**src/rtl/sound_playout.sv**
```systemverilog
// sound_playout: paces PCM words out of a sample buffer at one sample every
// DIV clocks. Each sample period either fetches the next buffered word
// (three-cycle read through a 2-cycle-latency RAM port) or, when the writer
// has not supplied enough bytes, emits silence and latches a sticky underrun.
// Optional feature macro: SOUND_PLAYOUT_PWM_EN adds an 8-bit PWM output whose
// duty follows the top byte of the sample in offset-binary form.
module sound_playout #(
  parameter int DIV = 250
) (
  input  logic               clock,
  input  logic               reset,
  input  logic               frame,
  input  logic [13:0]        bytes_written,
  output logic [8:0]         rdaddress,
  input  logic signed [15:0] q,
  output logic signed [15:0] sample,
  output logic               sample_valid,
  output logic               underrun
`ifdef SOUND_PLAYOUT_PWM_EN
  ,
  output logic               pwm
`endif
);

  localparam int DATA_W = 16;
  localparam int CNT_W  = 12;
  localparam logic [CNT_W-1:0] TICK_LAST = CNT_W'(DIV - 1);

  typedef enum logic [1:0] {IDLE, WAIT1, WAIT2, CAPTURE} state_t;

  state_t                    state_q, state_d;
  logic [CNT_W-1:0]          tick_cnt_q, tick_cnt_d;
  logic [12:0]               words_read_q, words_read_d;
  logic [8:0]                rdaddress_q, rdaddress_d;
  logic signed [DATA_W-1:0]  sample_q, sample_d;
  logic                      sample_valid_q, sample_valid_d;
  logic                      underrun_q, underrun_d;

  logic tick;
  logic avail;
  logic unused_bw_lsb;

  // Only whole 16-bit words are ever read; the odd byte is ignored.
  assign unused_bw_lsb = bytes_written[0];

  assign tick  = (tick_cnt_q == TICK_LAST);
  assign avail = (bytes_written[13:1] > words_read_q);

  // Sample-period counter; a frame restarts the period from zero.
  always_comb begin
    tick_cnt_d = tick_cnt_q + CNT_W'(1);
    if (frame || tick) begin
      tick_cnt_d = '0;
    end
  end

  // Read sequencer. The capture registers load on the edge that enters
  // CAPTURE, so sample/sample_valid become visible during CAPTURE, three
  // cycles after the tick. A frame overrides everything, including a tick
  // in the same cycle and a capture about to land.
  always_comb begin
    state_d        = state_q;
    words_read_d   = words_read_q;
    rdaddress_d    = rdaddress_q;
    sample_d       = sample_q;
    sample_valid_d = 1'b0;
    underrun_d     = underrun_q;
    if (frame) begin
      state_d      = IDLE;
      words_read_d = '0;
    end else begin
      unique case (state_q)
        IDLE: begin
          if (tick) begin
            if (avail) begin
              rdaddress_d = words_read_q[8:0];
              state_d     = WAIT1;
            end else begin
              sample_d       = '0;
              sample_valid_d = 1'b1;
              underrun_d     = 1'b1;
            end
          end
        end
        WAIT1: state_d = WAIT2;
        WAIT2: begin
          sample_d       = q;
          sample_valid_d = 1'b1;
          state_d        = CAPTURE;
        end
        CAPTURE: begin
          words_read_d = words_read_q + 13'd1;
          state_d      = IDLE;
        end
        default: state_d = IDLE;
      endcase
    end
  end

  // State and datapath registers; reset abandons any read in progress.
  always_ff @(posedge clock or posedge reset) begin
    if (reset) begin
      state_q        <= IDLE;
      tick_cnt_q     <= '0;
      words_read_q   <= '0;
      rdaddress_q    <= '0;
      sample_q       <= '0;
      sample_valid_q <= 1'b0;
      underrun_q     <= 1'b0;
    end else begin
      state_q        <= state_d;
      tick_cnt_q     <= tick_cnt_d;
      words_read_q   <= words_read_d;
      rdaddress_q    <= rdaddress_d;
      sample_q       <= sample_d;
      sample_valid_q <= sample_valid_d;
      underrun_q     <= underrun_d;
    end
  end

  assign rdaddress    = rdaddress_q;
  assign sample       = sample_q;
  assign sample_valid = sample_valid_q;
  assign underrun     = underrun_q;

`ifdef SOUND_PLAYOUT_PWM_EN
  logic [7:0] pwm_cnt_q;
  logic [7:0] duty_q;
  logic       pwm_q;

  // Signed PCM top byte to unsigned duty: flipping the sign bit maps
  // -128..127 onto 0..255 with silence at mid-scale.
  function automatic logic [7:0] offset_bin(input logic signed [DATA_W-1:0] s);
    return s[DATA_W-1 -: 8] ^ 8'h80;
  endfunction

  // Free-running PWM; duty refreshes whenever a new sample is published.
  always_ff @(posedge clock or posedge reset) begin
    if (reset) begin
      pwm_cnt_q <= '0;
      duty_q    <= 8'h80;
      pwm_q     <= 1'b0;
    end else begin
      pwm_cnt_q <= pwm_cnt_q + 8'd1;
      if (sample_valid_q) begin
        duty_q <= offset_bin(sample_q);
      end
      pwm_q <= (pwm_cnt_q < duty_q);
    end
  end

  assign pwm = pwm_q;
`endif

endmodule

```
**config.mk**
```make
export PLATFORM = ihp-sg13g2
export DESIGN_NAME = sound_playout
export DESIGN_NICKNAME = d
export VERILOG_FILES = /design/src/rtl/sound_playout.sv
export SDC_FILE = /design/constraint.sdc
export NUM_CORES = 1
export LEC_CHECK = 0
export BUFFER_PORTS_ARGS = -buffer_cell sg13g2_buf_2
export CORE_MARGIN = 24
export CORE_UTILIZATION = 55
export DETAILED_ROUTE_END_ITERATION = 16
export PLACE_DENSITY = 0.94
export SYNTH_ARGS = -nofsm -noshare
export SYNTH_HDL_FRONTEND = slang
export SYNTH_SLANG_ARGS = --single-unit
```
**constraint.sdc**
```tcl
create_clock -name clock -period 3.55 [get_ports clock]
set_clock_uncertainty 0.2 [all_clocks]
set_input_delay 0.5325 -clock clock [delete_from_list [all_inputs] [get_ports clock]]
set_output_delay 0.5325 -clock clock [all_outputs]
set_load 0.02 [all_outputs]
```
== After elaboration in Yosys (flattened, before gate mapping) ==
Index checks and enable logic that the tools add are counted.
Word-level totals
  memory bits (writable): 0
  output and inout bits: 27
  bits in latches: 0
  bits in registers: 54
  bits of input ports: 33
  ROM bits: 0
  logic and storage cells: 42
  memories kept: 0
Operators by class
  reductions and logical operators: 8
  $mul: 0
  equality and inequality tests: 8
  bitwise gates (word level): 2
  shift operators: 0
  div/mod/pow operators: 0
  order comparisons: 1
  multiplexer cells: 14
  add/subtract/negate cells: 2
Operators with widths (count)
  $mux W16: 2
  $pmux W16 S2: 1
  $mux W13: 2
  $add A13 B1 Y13 const B: 1
  $gt A13 B13 Y1: 1
  $add A12 B1 Y12 const B: 1
  $eq A12 B8 Y1 const B: 1
  $mux W12: 1
  $reduce_and A4 Y1: 3
  $pmux W2 S4: 1
  $mux W2: 3
  $ne A3 B3 Y1 const B: 2
  $eq A2 B2 Y1 const B: 2
  $ne A2 B2 Y1 const B: 2
  $reduce_bool A2 Y1: 2
  $mux W1: 3
  $eq A2 B1 Y1 const B: 1
  $logic_not A2 Y1: 1
  $not A1 Y1: 2
  $pmux W1 S2: 1
  $reduce_and A2 Y1: 1
  $logic_or A1 B1 Y1: 1

== Depth between registers and ports, before layout ==
Gate-level depths: netlist of the first run.
  depth in word-level cells: 5
  mapped depth: 9
  depth with buffers taken out: 7

== Worst setup path before layout of the first run ==
OpenSTA, ideal clock, no wires.
  path type: input -> register
  from: in bytes_written[9]
  to: reg rdaddress_q[7] (netlist: rdaddress[7])
  library setup time: 122 ps
  required time: 3228 ps
  path buffers: 1
  stages: 8
  data arrival time: 1546 ps
  slack: 1682 ps
  cells stage by stage: xor2_1 > nor4_1 > nand4_1 > nor2_1 > nor4_1 > nor3_1 > buf_2 > mux2_1
On the way
  longest elaborated chain between the ends: 2
Ends and longest elaborated chain
  from (decl): RTL line 13  | input logic [13:0] bytes_written,
  $gt A13 B13 Y1: RTL line 47  | assign avail = (bytes_written[13:1] > words_read_q);
  $reduce_and A4 Y1 (no source line)
  to (signal assigned): RTL line 114  | rdaddress_q <= rdaddress_d;
  to (decl): RTL line 34  | logic [8:0] rdaddress_q, rdaddress_d;
Every way passes these cells.
A chain may end at the register's enable or synchronous reset.

== Worst setup path in the final report of the first run ==
  from: in bytes_written[9]
  to: reg rdaddress_q[2] (netlist: rdaddress[2])
The elaborated chain is that of the path after synthesis.

==> impl_table.tex, run 1 <==
\begin{tabular}{lr}
\hline
Metric & Value \\
\hline
\multicolumn{2}{l}{\textbf{Floorplanning}} \\
Initial Utilization & 59.1\% \\
Tap cells & 0 \\
Die height & 141 um \\
Die boundary width & 141 um \\
IO Pins & 60 \\
Core region area & 8050 sq um \\
Overall die area & 19900 sq um \\
Row count & 23 \\
\multicolumn{2}{l}{\textbf{Route}} \\
Number of design rule violations left after detail routing & 0 \\
Vias after detailed routing & 2098 \\
Routed wire length & 8870 um \\
Number of vias per cell after detailed routing & 5.99 \\
Iteration count of the initial detailed-routing pass & 4 \\
Routed WL per cell & 25.3 um \\
Detailed router's first-iteration violation count & 196 \\
Antenna viol nets, final & 0 \\
\multicolumn{2}{l}{\textbf{Worst setup path}} \\
Setup Crit Path Kind & in2reg \\
Largest fanout on the critical path & 5 \\
Max stage delay on crit path & 430 ps \\
Crit path buffers/inverters & 2 \\
Required @ worst endpoint & 3470 ps \\
Startpoint class of the critical path & input pin \\
Data arrival, critical path & 2180 ps \\
Worst flop-to-flop path startpoint & words\_read\_q[7] \\
Endpoint type of the worst setup path & flip-flop \\
Launch point of the worst path & bytes\_written[9] \\
Slowest CP cell & sg13g2\_nor3\_1 \\
Top delay family on crit path & simple AND/OR/NAND/NOR gates \\
Worst path most repeated cell & sg13g2\_nor4\_1 \\
Worst-path cell chain & buf\_2 -> xor2\_1 -> nor4\_1 -> nand4\_1 -> nor2\_1 -> nor4\_1 -> nor3\_1 -> buf\_1 -> mux2\_1 \\
\multicolumn{2}{l}{\textbf{CTS}} \\
Clock root buffer & sg13g2\_buf\_4 \\
Post-CTS Repair Setup Buffers & 0 \\
Number of cells upsized or downsized after cts & 0 \\
CTS buffer count & 9 \\
TritonCTS clock tree & built \\
CTS sink cnt & 54 \\
Worst-skew pair later-pin latency & 240 ps \\
Clk pin slew, worst setup/hold paths & 50 ps \\
Maximum root-to-sink buffer count & 2 \\
Htree depth & 3 \\
Post-CTS Hold Fix Bufs & 0 \\
\multicolumn{2}{l}{\textbf{Power and ir drop}} \\
Total power per unit cell area & 222 nW/um\^{}2 \\
Pint & 1.01 mW \\
Worst VDD drop & 1.45 mV \\
Switching portion of total power & 16.7\% \\
Reported net switching power & 203 uW \\
Share of power burned in combinational logic & 9.3\% \\
Fraction of power consumed by sequential logic & 72.8\% \\
Static Leak & 190 nW \\
Clock Power Share & 17.9\% \\
\multicolumn{2}{l}{\textbf{Synthesis}} \\
Number of distinct library cells after synthesis & 29 \\
Seq/Total Area, Yosys & 55.6\% \\
Area share of the largest cell type after synthesis & 55.6\% \\
Leading post-synthesis cells by instance count & 54 x sg13g2\_dfrbpq\_1, 42 x sg13g2\_nand2\_1, 33 x sg13g2\_nor2\_1, 23 x sg13g2\_o21ai\_1, 15 x sg13g2\_xor2\_1 \\
Gate Count Post-Synth & 272 \\
Synthesis Warnings & 1 \\
Mapped Avg Cell Area & 17.5 sq um \\
Most instantiated library cell after synthesis & sg13g2\_dfrbpq\_1 \\
Post-synth top area cell & sg13g2\_dfrbpq\_1 \\
Cell area after synthesis & 4760 sq um \\
Syn\_nets & 305 \\
Leading register cell type out of synthesis & sg13g2\_dfrbpq\_1 \\
Top area cells in the synthesized netlist & sg13g2\_dfrbpq\_1 56\%, sg13g2\_nand2\_1 6.4\%, sg13g2\_nor2\_1 5.0\% \\
Register bit total from synthesis & 54 \\
\multicolumn{2}{l}{\textbf{Cells and area}} \\
Layout overhead on the synthesized area & 15.2\% \\
Antenna diode count & 0 \\
Nets@finish & 383 \\
Proportion of layout cells with a drive suffix above 1 & 19.7\% \\
Number of fill cells in the layout & 383 \\
\multicolumn{2}{l}{\textbf{STA}} \\
Final setup TNS & 0 ps \\
Number of max-fanout violations in the final report & 0 \\
Worst slew slack as a fraction of its limit & 79.6\% \\
Hold Fails Final Rpt & 0 \\
Max Freq & 441 MHz \\
RSZ-0062 raised after global routing & false \\
Period utilisation layout & 63.9\% \\
WHS & 94.2 ps \\
Final critical path time including I/O delays and setup & 2270 ps \\
Worst slew pin tran & 511 ps \\
Setup-violating endpoint count in the final report & 0 \\
Fin. max-slew vios & 0 \\
\multicolumn{2}{l}{\textbf{Global routing}} \\
Number of antenna violations at the first check in global routing & 0 \\
Global-route usage over all layers & 6.24\% \\
Pin count of the biggest net entering global routing & 9 \\
Via count of the first global-routing pass & 2090 \\
Gr ovfl total & 0 \\
First-pass GRT wire length & 13700 um \\
\multicolumn{2}{l}{\textbf{Worst hold path}} \\
Worst min-delay path startpoint & sample[15] \\
Hold Path Class & reg2reg \\
\multicolumn{2}{l}{\textbf{Placed design}} \\
Input/output buffers & 58 \\
Routability congestion estimate from global placement & 0.522 \\
Post-detail-place hpwl & 7150 um \\
\multicolumn{2}{l}{\textbf{Run status}} \\
Result of the run & finished clean \\
\multicolumn{2}{l}{\textbf{Run}} \\
Number of maximum-capacitance violations & 0 \\
\hline
\end{tabular}
-- final cells by class --
class	count	area (sq um)	area share (%)
Sequential cell	54	2650	48.3
Multi-Input combinational cell	200	1990	36.3
Timing Repair Buffer	76	657	12.0
Clock buffer	9	131	2.38
Inverter	9	49.0	0.894
Clock inverter	2	10.9	0.199
-- through the flow --
| step | area (sq um) | worst slack, ps | utilization [%] | power (mW) | instances |
|---|---|---|---|---|---|
| after global routing | 5480 | 1160 | 68.0 | 1.25 | 350 |
| after floorplan | 4760 | 1660 | - | 0.954 | 272 |
| after global placement | 5340 | 1110 | 66.3 | 1.01 | 339 |
| after CTS | 5480 | 1280 | 68.0 | 1.22 | 350 |
| final | 5480 | 1280 | 68.0 | 1.22 | 350 |
| after detailed placement | 5340 | 1030 | 66.3 | 1.01 | 339 |
-- state kept, by name, indices dropped and copies added, names as in the netlist --
| name | count |
|---|---|
| rdaddress | 9 |
| sample | 16 |
| sample_valid | 1 |
| state_q | 2 |
| tick_cnt_q | 12 |
| underrun | 1 |
| words_read_q | 13 |
-- per-layer routing --
metal	global-route usage, %	vias up	wire length [um]
Metal1	-	1103	-
Metal2	17.5	933	5160
Metal3	8.50	62	3460
Metal4	0	0	256
Metal5	0	-	0
-- cell families after synthesis --
group	count (synthesis)	share of synthesized area (%)
simple gates	131	23.4
xor+xnor	27	8.24
mux	9	3.43
flops	54	55.6
buf+inv	18	2.63
compound gates	33	6.71
-- cells in the final DEF, fill, tap and decap left out, drive strengths merged --
master	instances
nor2b	13
inv	11
a22oi	1
dfrbpq	54
o21ai	23
nand3b	1
a221oi	2
a21o	2
nor2	33
xor2	15
and2	2
mux2	9
a21oi	5
nand2	42
and4	4
nand4	5
buf	85
or2	2
or3	1
nand2b	12
and3	1
nand3	7
nor3	3
nor4	5
xnor2	12
-- power groups by stage --
| stage | logic [mW] | registers (mW) | clock network [mW] |
|---|---|---|---|
| floorplan | 0.0356 | 0.919 | 0 |
| global route | 0.124 | 0.889 | 0.241 |
| finish | 0.114 | 0.886 | 0.217 |
| detailed placement | 0.114 | 0.898 | 0 |
| CTS | 0.115 | 0.887 | 0.221 |
| global placement | 0.111 | 0.896 | 0 |
-- worst min-delay path: cells and delay by family (launching register included) --
family | cells | cell delay [ps]
AO/OA/AOI/OAI | 1 | 50
AND/OR/NAND/NOR | 1 | 40
flip-flops | 1 | 180
-- final timing paths --
check                                 endpoint  slack (ps)  cells after the start
worst min-delay path                sample[15]          90                      2
worst min register to register      sample[15]          90                      2
min in group asynchronous       tick_cnt_q[11]         370                      2
worst max-delay path              rdaddress[2]        1280                      9
max in group asynchronous            sample[3]        2050                      5
worst max register to register    rdaddress[2]        1400                      8
Note: power is estimated with default switching activity, not from simulation.
==> run 2: changes to the inputs <==
Clock period 3.55 ns to 2.2 ns, I/O delays scaled along.
==> impl_table.tex, run 2 (synthesis results as in run 1) <==
\begin{tabular}{lr}
\hline
Metric & Value \\
\hline
\multicolumn{2}{l}{\textbf{Placed design}} \\
Routability congestion estimate from global placement & 0.521 \\
Number of placed instances with taps included & 341 \\
Input/output buffers & 58 \\
Post-detail-place hpwl & 7130 um \\
Post-Place Cell Area & 5350 sq um \\
\multicolumn{2}{l}{\textbf{CTS}} \\
CTS buffer count & 9 \\
Htree depth & 3 \\
CTS sink cnt & 54 \\
Clk pin slew, worst setup/hold paths & 50 ps \\
Number of cells upsized or downsized after cts & 0 \\
TritonCTS clock tree & built \\
Post-CTS Repair Setup Buffers & 0 \\
Post-CTS Hold Fix Bufs & 0 \\
Maximum root-to-sink buffer count & 2 \\
Clock root buffer & sg13g2\_buf\_4 \\
Worst-skew pair later-pin latency & 230 ps \\
\multicolumn{2}{l}{\textbf{STA}} \\
Worst slew slack as a fraction of its limit & 89.8\% \\
Final critical path time including I/O delays and setup & 1870 ps \\
Period utilisation layout & 84.9\% \\
Number of max-fanout violations in the final report & 0 \\
Fin. max-slew vios & 0 \\
Hold Fails Final Rpt & 0 \\
Worst slew pin tran & 256 ps \\
Max Freq & 535 MHz \\
Final setup TNS & 0 ps \\
RSZ-0062 raised after global routing & false \\
Setup-violating endpoint count in the final report & 0 \\
\multicolumn{2}{l}{\textbf{Global routing}} \\
First-pass GRT wire length & 13900 um \\
Global-route usage over all layers & 6.32\% \\
Pin count of the biggest net entering global routing & 9 \\
Via count of the first global-routing pass & 2108 \\
Gr ovfl total & 0 \\
Number of antenna violations at the first check in global routing & 0 \\
\multicolumn{2}{l}{\textbf{Cells and area}} \\
Proportion of layout cells with a drive suffix above 1 & 19.6\% \\
Nets@finish & 385 \\
Layout overhead on the synthesized area & 15.5\% \\
Number of flip-flops in the largest register & 16 \\
Most common cell after layout, fill and taps aside & sg13g2\_buf\_2 \\
Share of the core filled with cells & 68.2\% \\
Antenna diode count & 0 \\
Most used cells in the layout excluding fill and tap cells & 58 x sg13g2\_buf\_2, 54 x sg13g2\_dfrbpq\_1, 42 x sg13g2\_nand2\_1 \\
Post-route cell area & 5490 sq um \\
Final std cells w/o fill & 352 \\
\multicolumn{2}{l}{\textbf{Route}} \\
Antenna viol nets, final & 0 \\
Number of vias per cell after detailed routing & 5.77 \\
Routed wire length & 8760 um \\
Iteration count of the initial detailed-routing pass & 4 \\
Vias after detailed routing & 2032 \\
Routed WL per cell & 24.9 um \\
Number of design rule violations left after detail routing & 0 \\
Detailed router's first-iteration violation count & 189 \\
\multicolumn{2}{l}{\textbf{Floorplanning}} \\
Initial Utilization & 59.1\% \\
Die height & 141 um \\
Die boundary width & 141 um \\
Row count & 23 \\
IO Pins & 60 \\
Tap cells & 0 \\
Core region area & 8050 sq um \\
Overall die area & 19900 sq um \\
\multicolumn{2}{l}{\textbf{Worst setup path}} \\
Largest fanout on the critical path & 8 \\
Endpoint type of the worst setup path & flip-flop \\
Required @ worst endpoint & 2110 ps \\
Setup Crit Path Kind & reg2reg \\
Data arrival, critical path & 1780 ps \\
Startpoint class of the critical path & flip-flop \\
\multicolumn{2}{l}{\textbf{Power and ir drop}} \\
Pint & 1.64 mW \\
Clock Power Share & 17.9\% \\
Overall power consumption & 1.96 mW \\
Fraction of power consumed by sequential logic & 72.9\% \\
Worst VDD drop & 4.97 mV \\
Static Leak & 190 nW \\
Share of power burned in combinational logic & 9.2\% \\
Total power per unit cell area & 357 nW/um\^{}2 \\
Reported net switching power & 325 uW \\
Switching portion of total power & 16.6\% \\
\multicolumn{2}{l}{\textbf{Worst hold path}} \\
Hold Path Class & in2reg \\
\multicolumn{2}{l}{\textbf{Run status}} \\
Result of the run & finished clean \\
\multicolumn{2}{l}{\textbf{Run}} \\
Number of maximum-capacitance violations & 0 \\
\hline
\end{tabular}
run 2: cell type report:
| class | count | area [sq um] |
|---|---|---|
| Multi-Input combinational cell | 200 | 1990 |
| Clock inverter | 2 | 10.9 |
| Sequential cell | 54 | 2650 |
| Inverter | 9 | 49.0 |
| Clock buffer | 9 | 131 |
| Timing Repair Buffer | 78 | 671 |
| Fill cell | 372 | 2560 |
run 2: per-layer routing:
metal	vias to the layer above	wire, um	track usage [%]	share of wire, %
Metal2	892	5270	18.0	60
Metal5	-	0	0	0
Metal3	32	3390	8.47	39
Metal1	1108	-	-	-
Metal4	0	112	0	1.3
run 2: final timing paths:
check	start	endpoint	slack, ps	depth (start not counted)
worst min register to register	underrun	underrun	90	2
worst max-delay path	words_read_q[7]	sample[12]	330	9
min in group asynchronous	reset	tick_cnt_q[9]	330	3
worst max register to register	words_read_q[7]	sample[12]	330	9
max in group asynchronous	reset	rdaddress[8]	1150	4
worst min-delay path	q[14]	sample[14]	50	3
run 2: power groups by stage:
stage / sequential (mW) / combinational, mW / clock [mW]
final: 1.43 / 0.182 / 0.351
after global routing: 1.43 / 0.200 / 0.392
after CTS: 1.43 / 0.184 / 0.357
after detailed placement: 1.45 / 0.183 / 0
after global placement: 1.45 / 0.178 / 0
after floorplan: 1.48 / 0.0575 / 0
run 2: per-stage QoR:
stage               hold slack, ps  setup WS (ps)
floorplan                     96.6            516
CTS                           41.4            346
detailed placement            84.3            191
global placement              72.4            251
global route                  33.7            190
finish                        53.6            332
run 2: critical path: stages (launching register included):
cell	delay, ps
sg13g2_dfrbpq_1	270
sg13g2_nor2b_1	90
sg13g2_nor4_1	200
sg13g2_nand4_1	190
sg13g2_o21ai_1	200
sg13g2_nand2_1	90
sg13g2_o21ai_1	80
sg13g2_buf_1	200
sg13g2_buf_1	150
sg13g2_o21ai_1	80
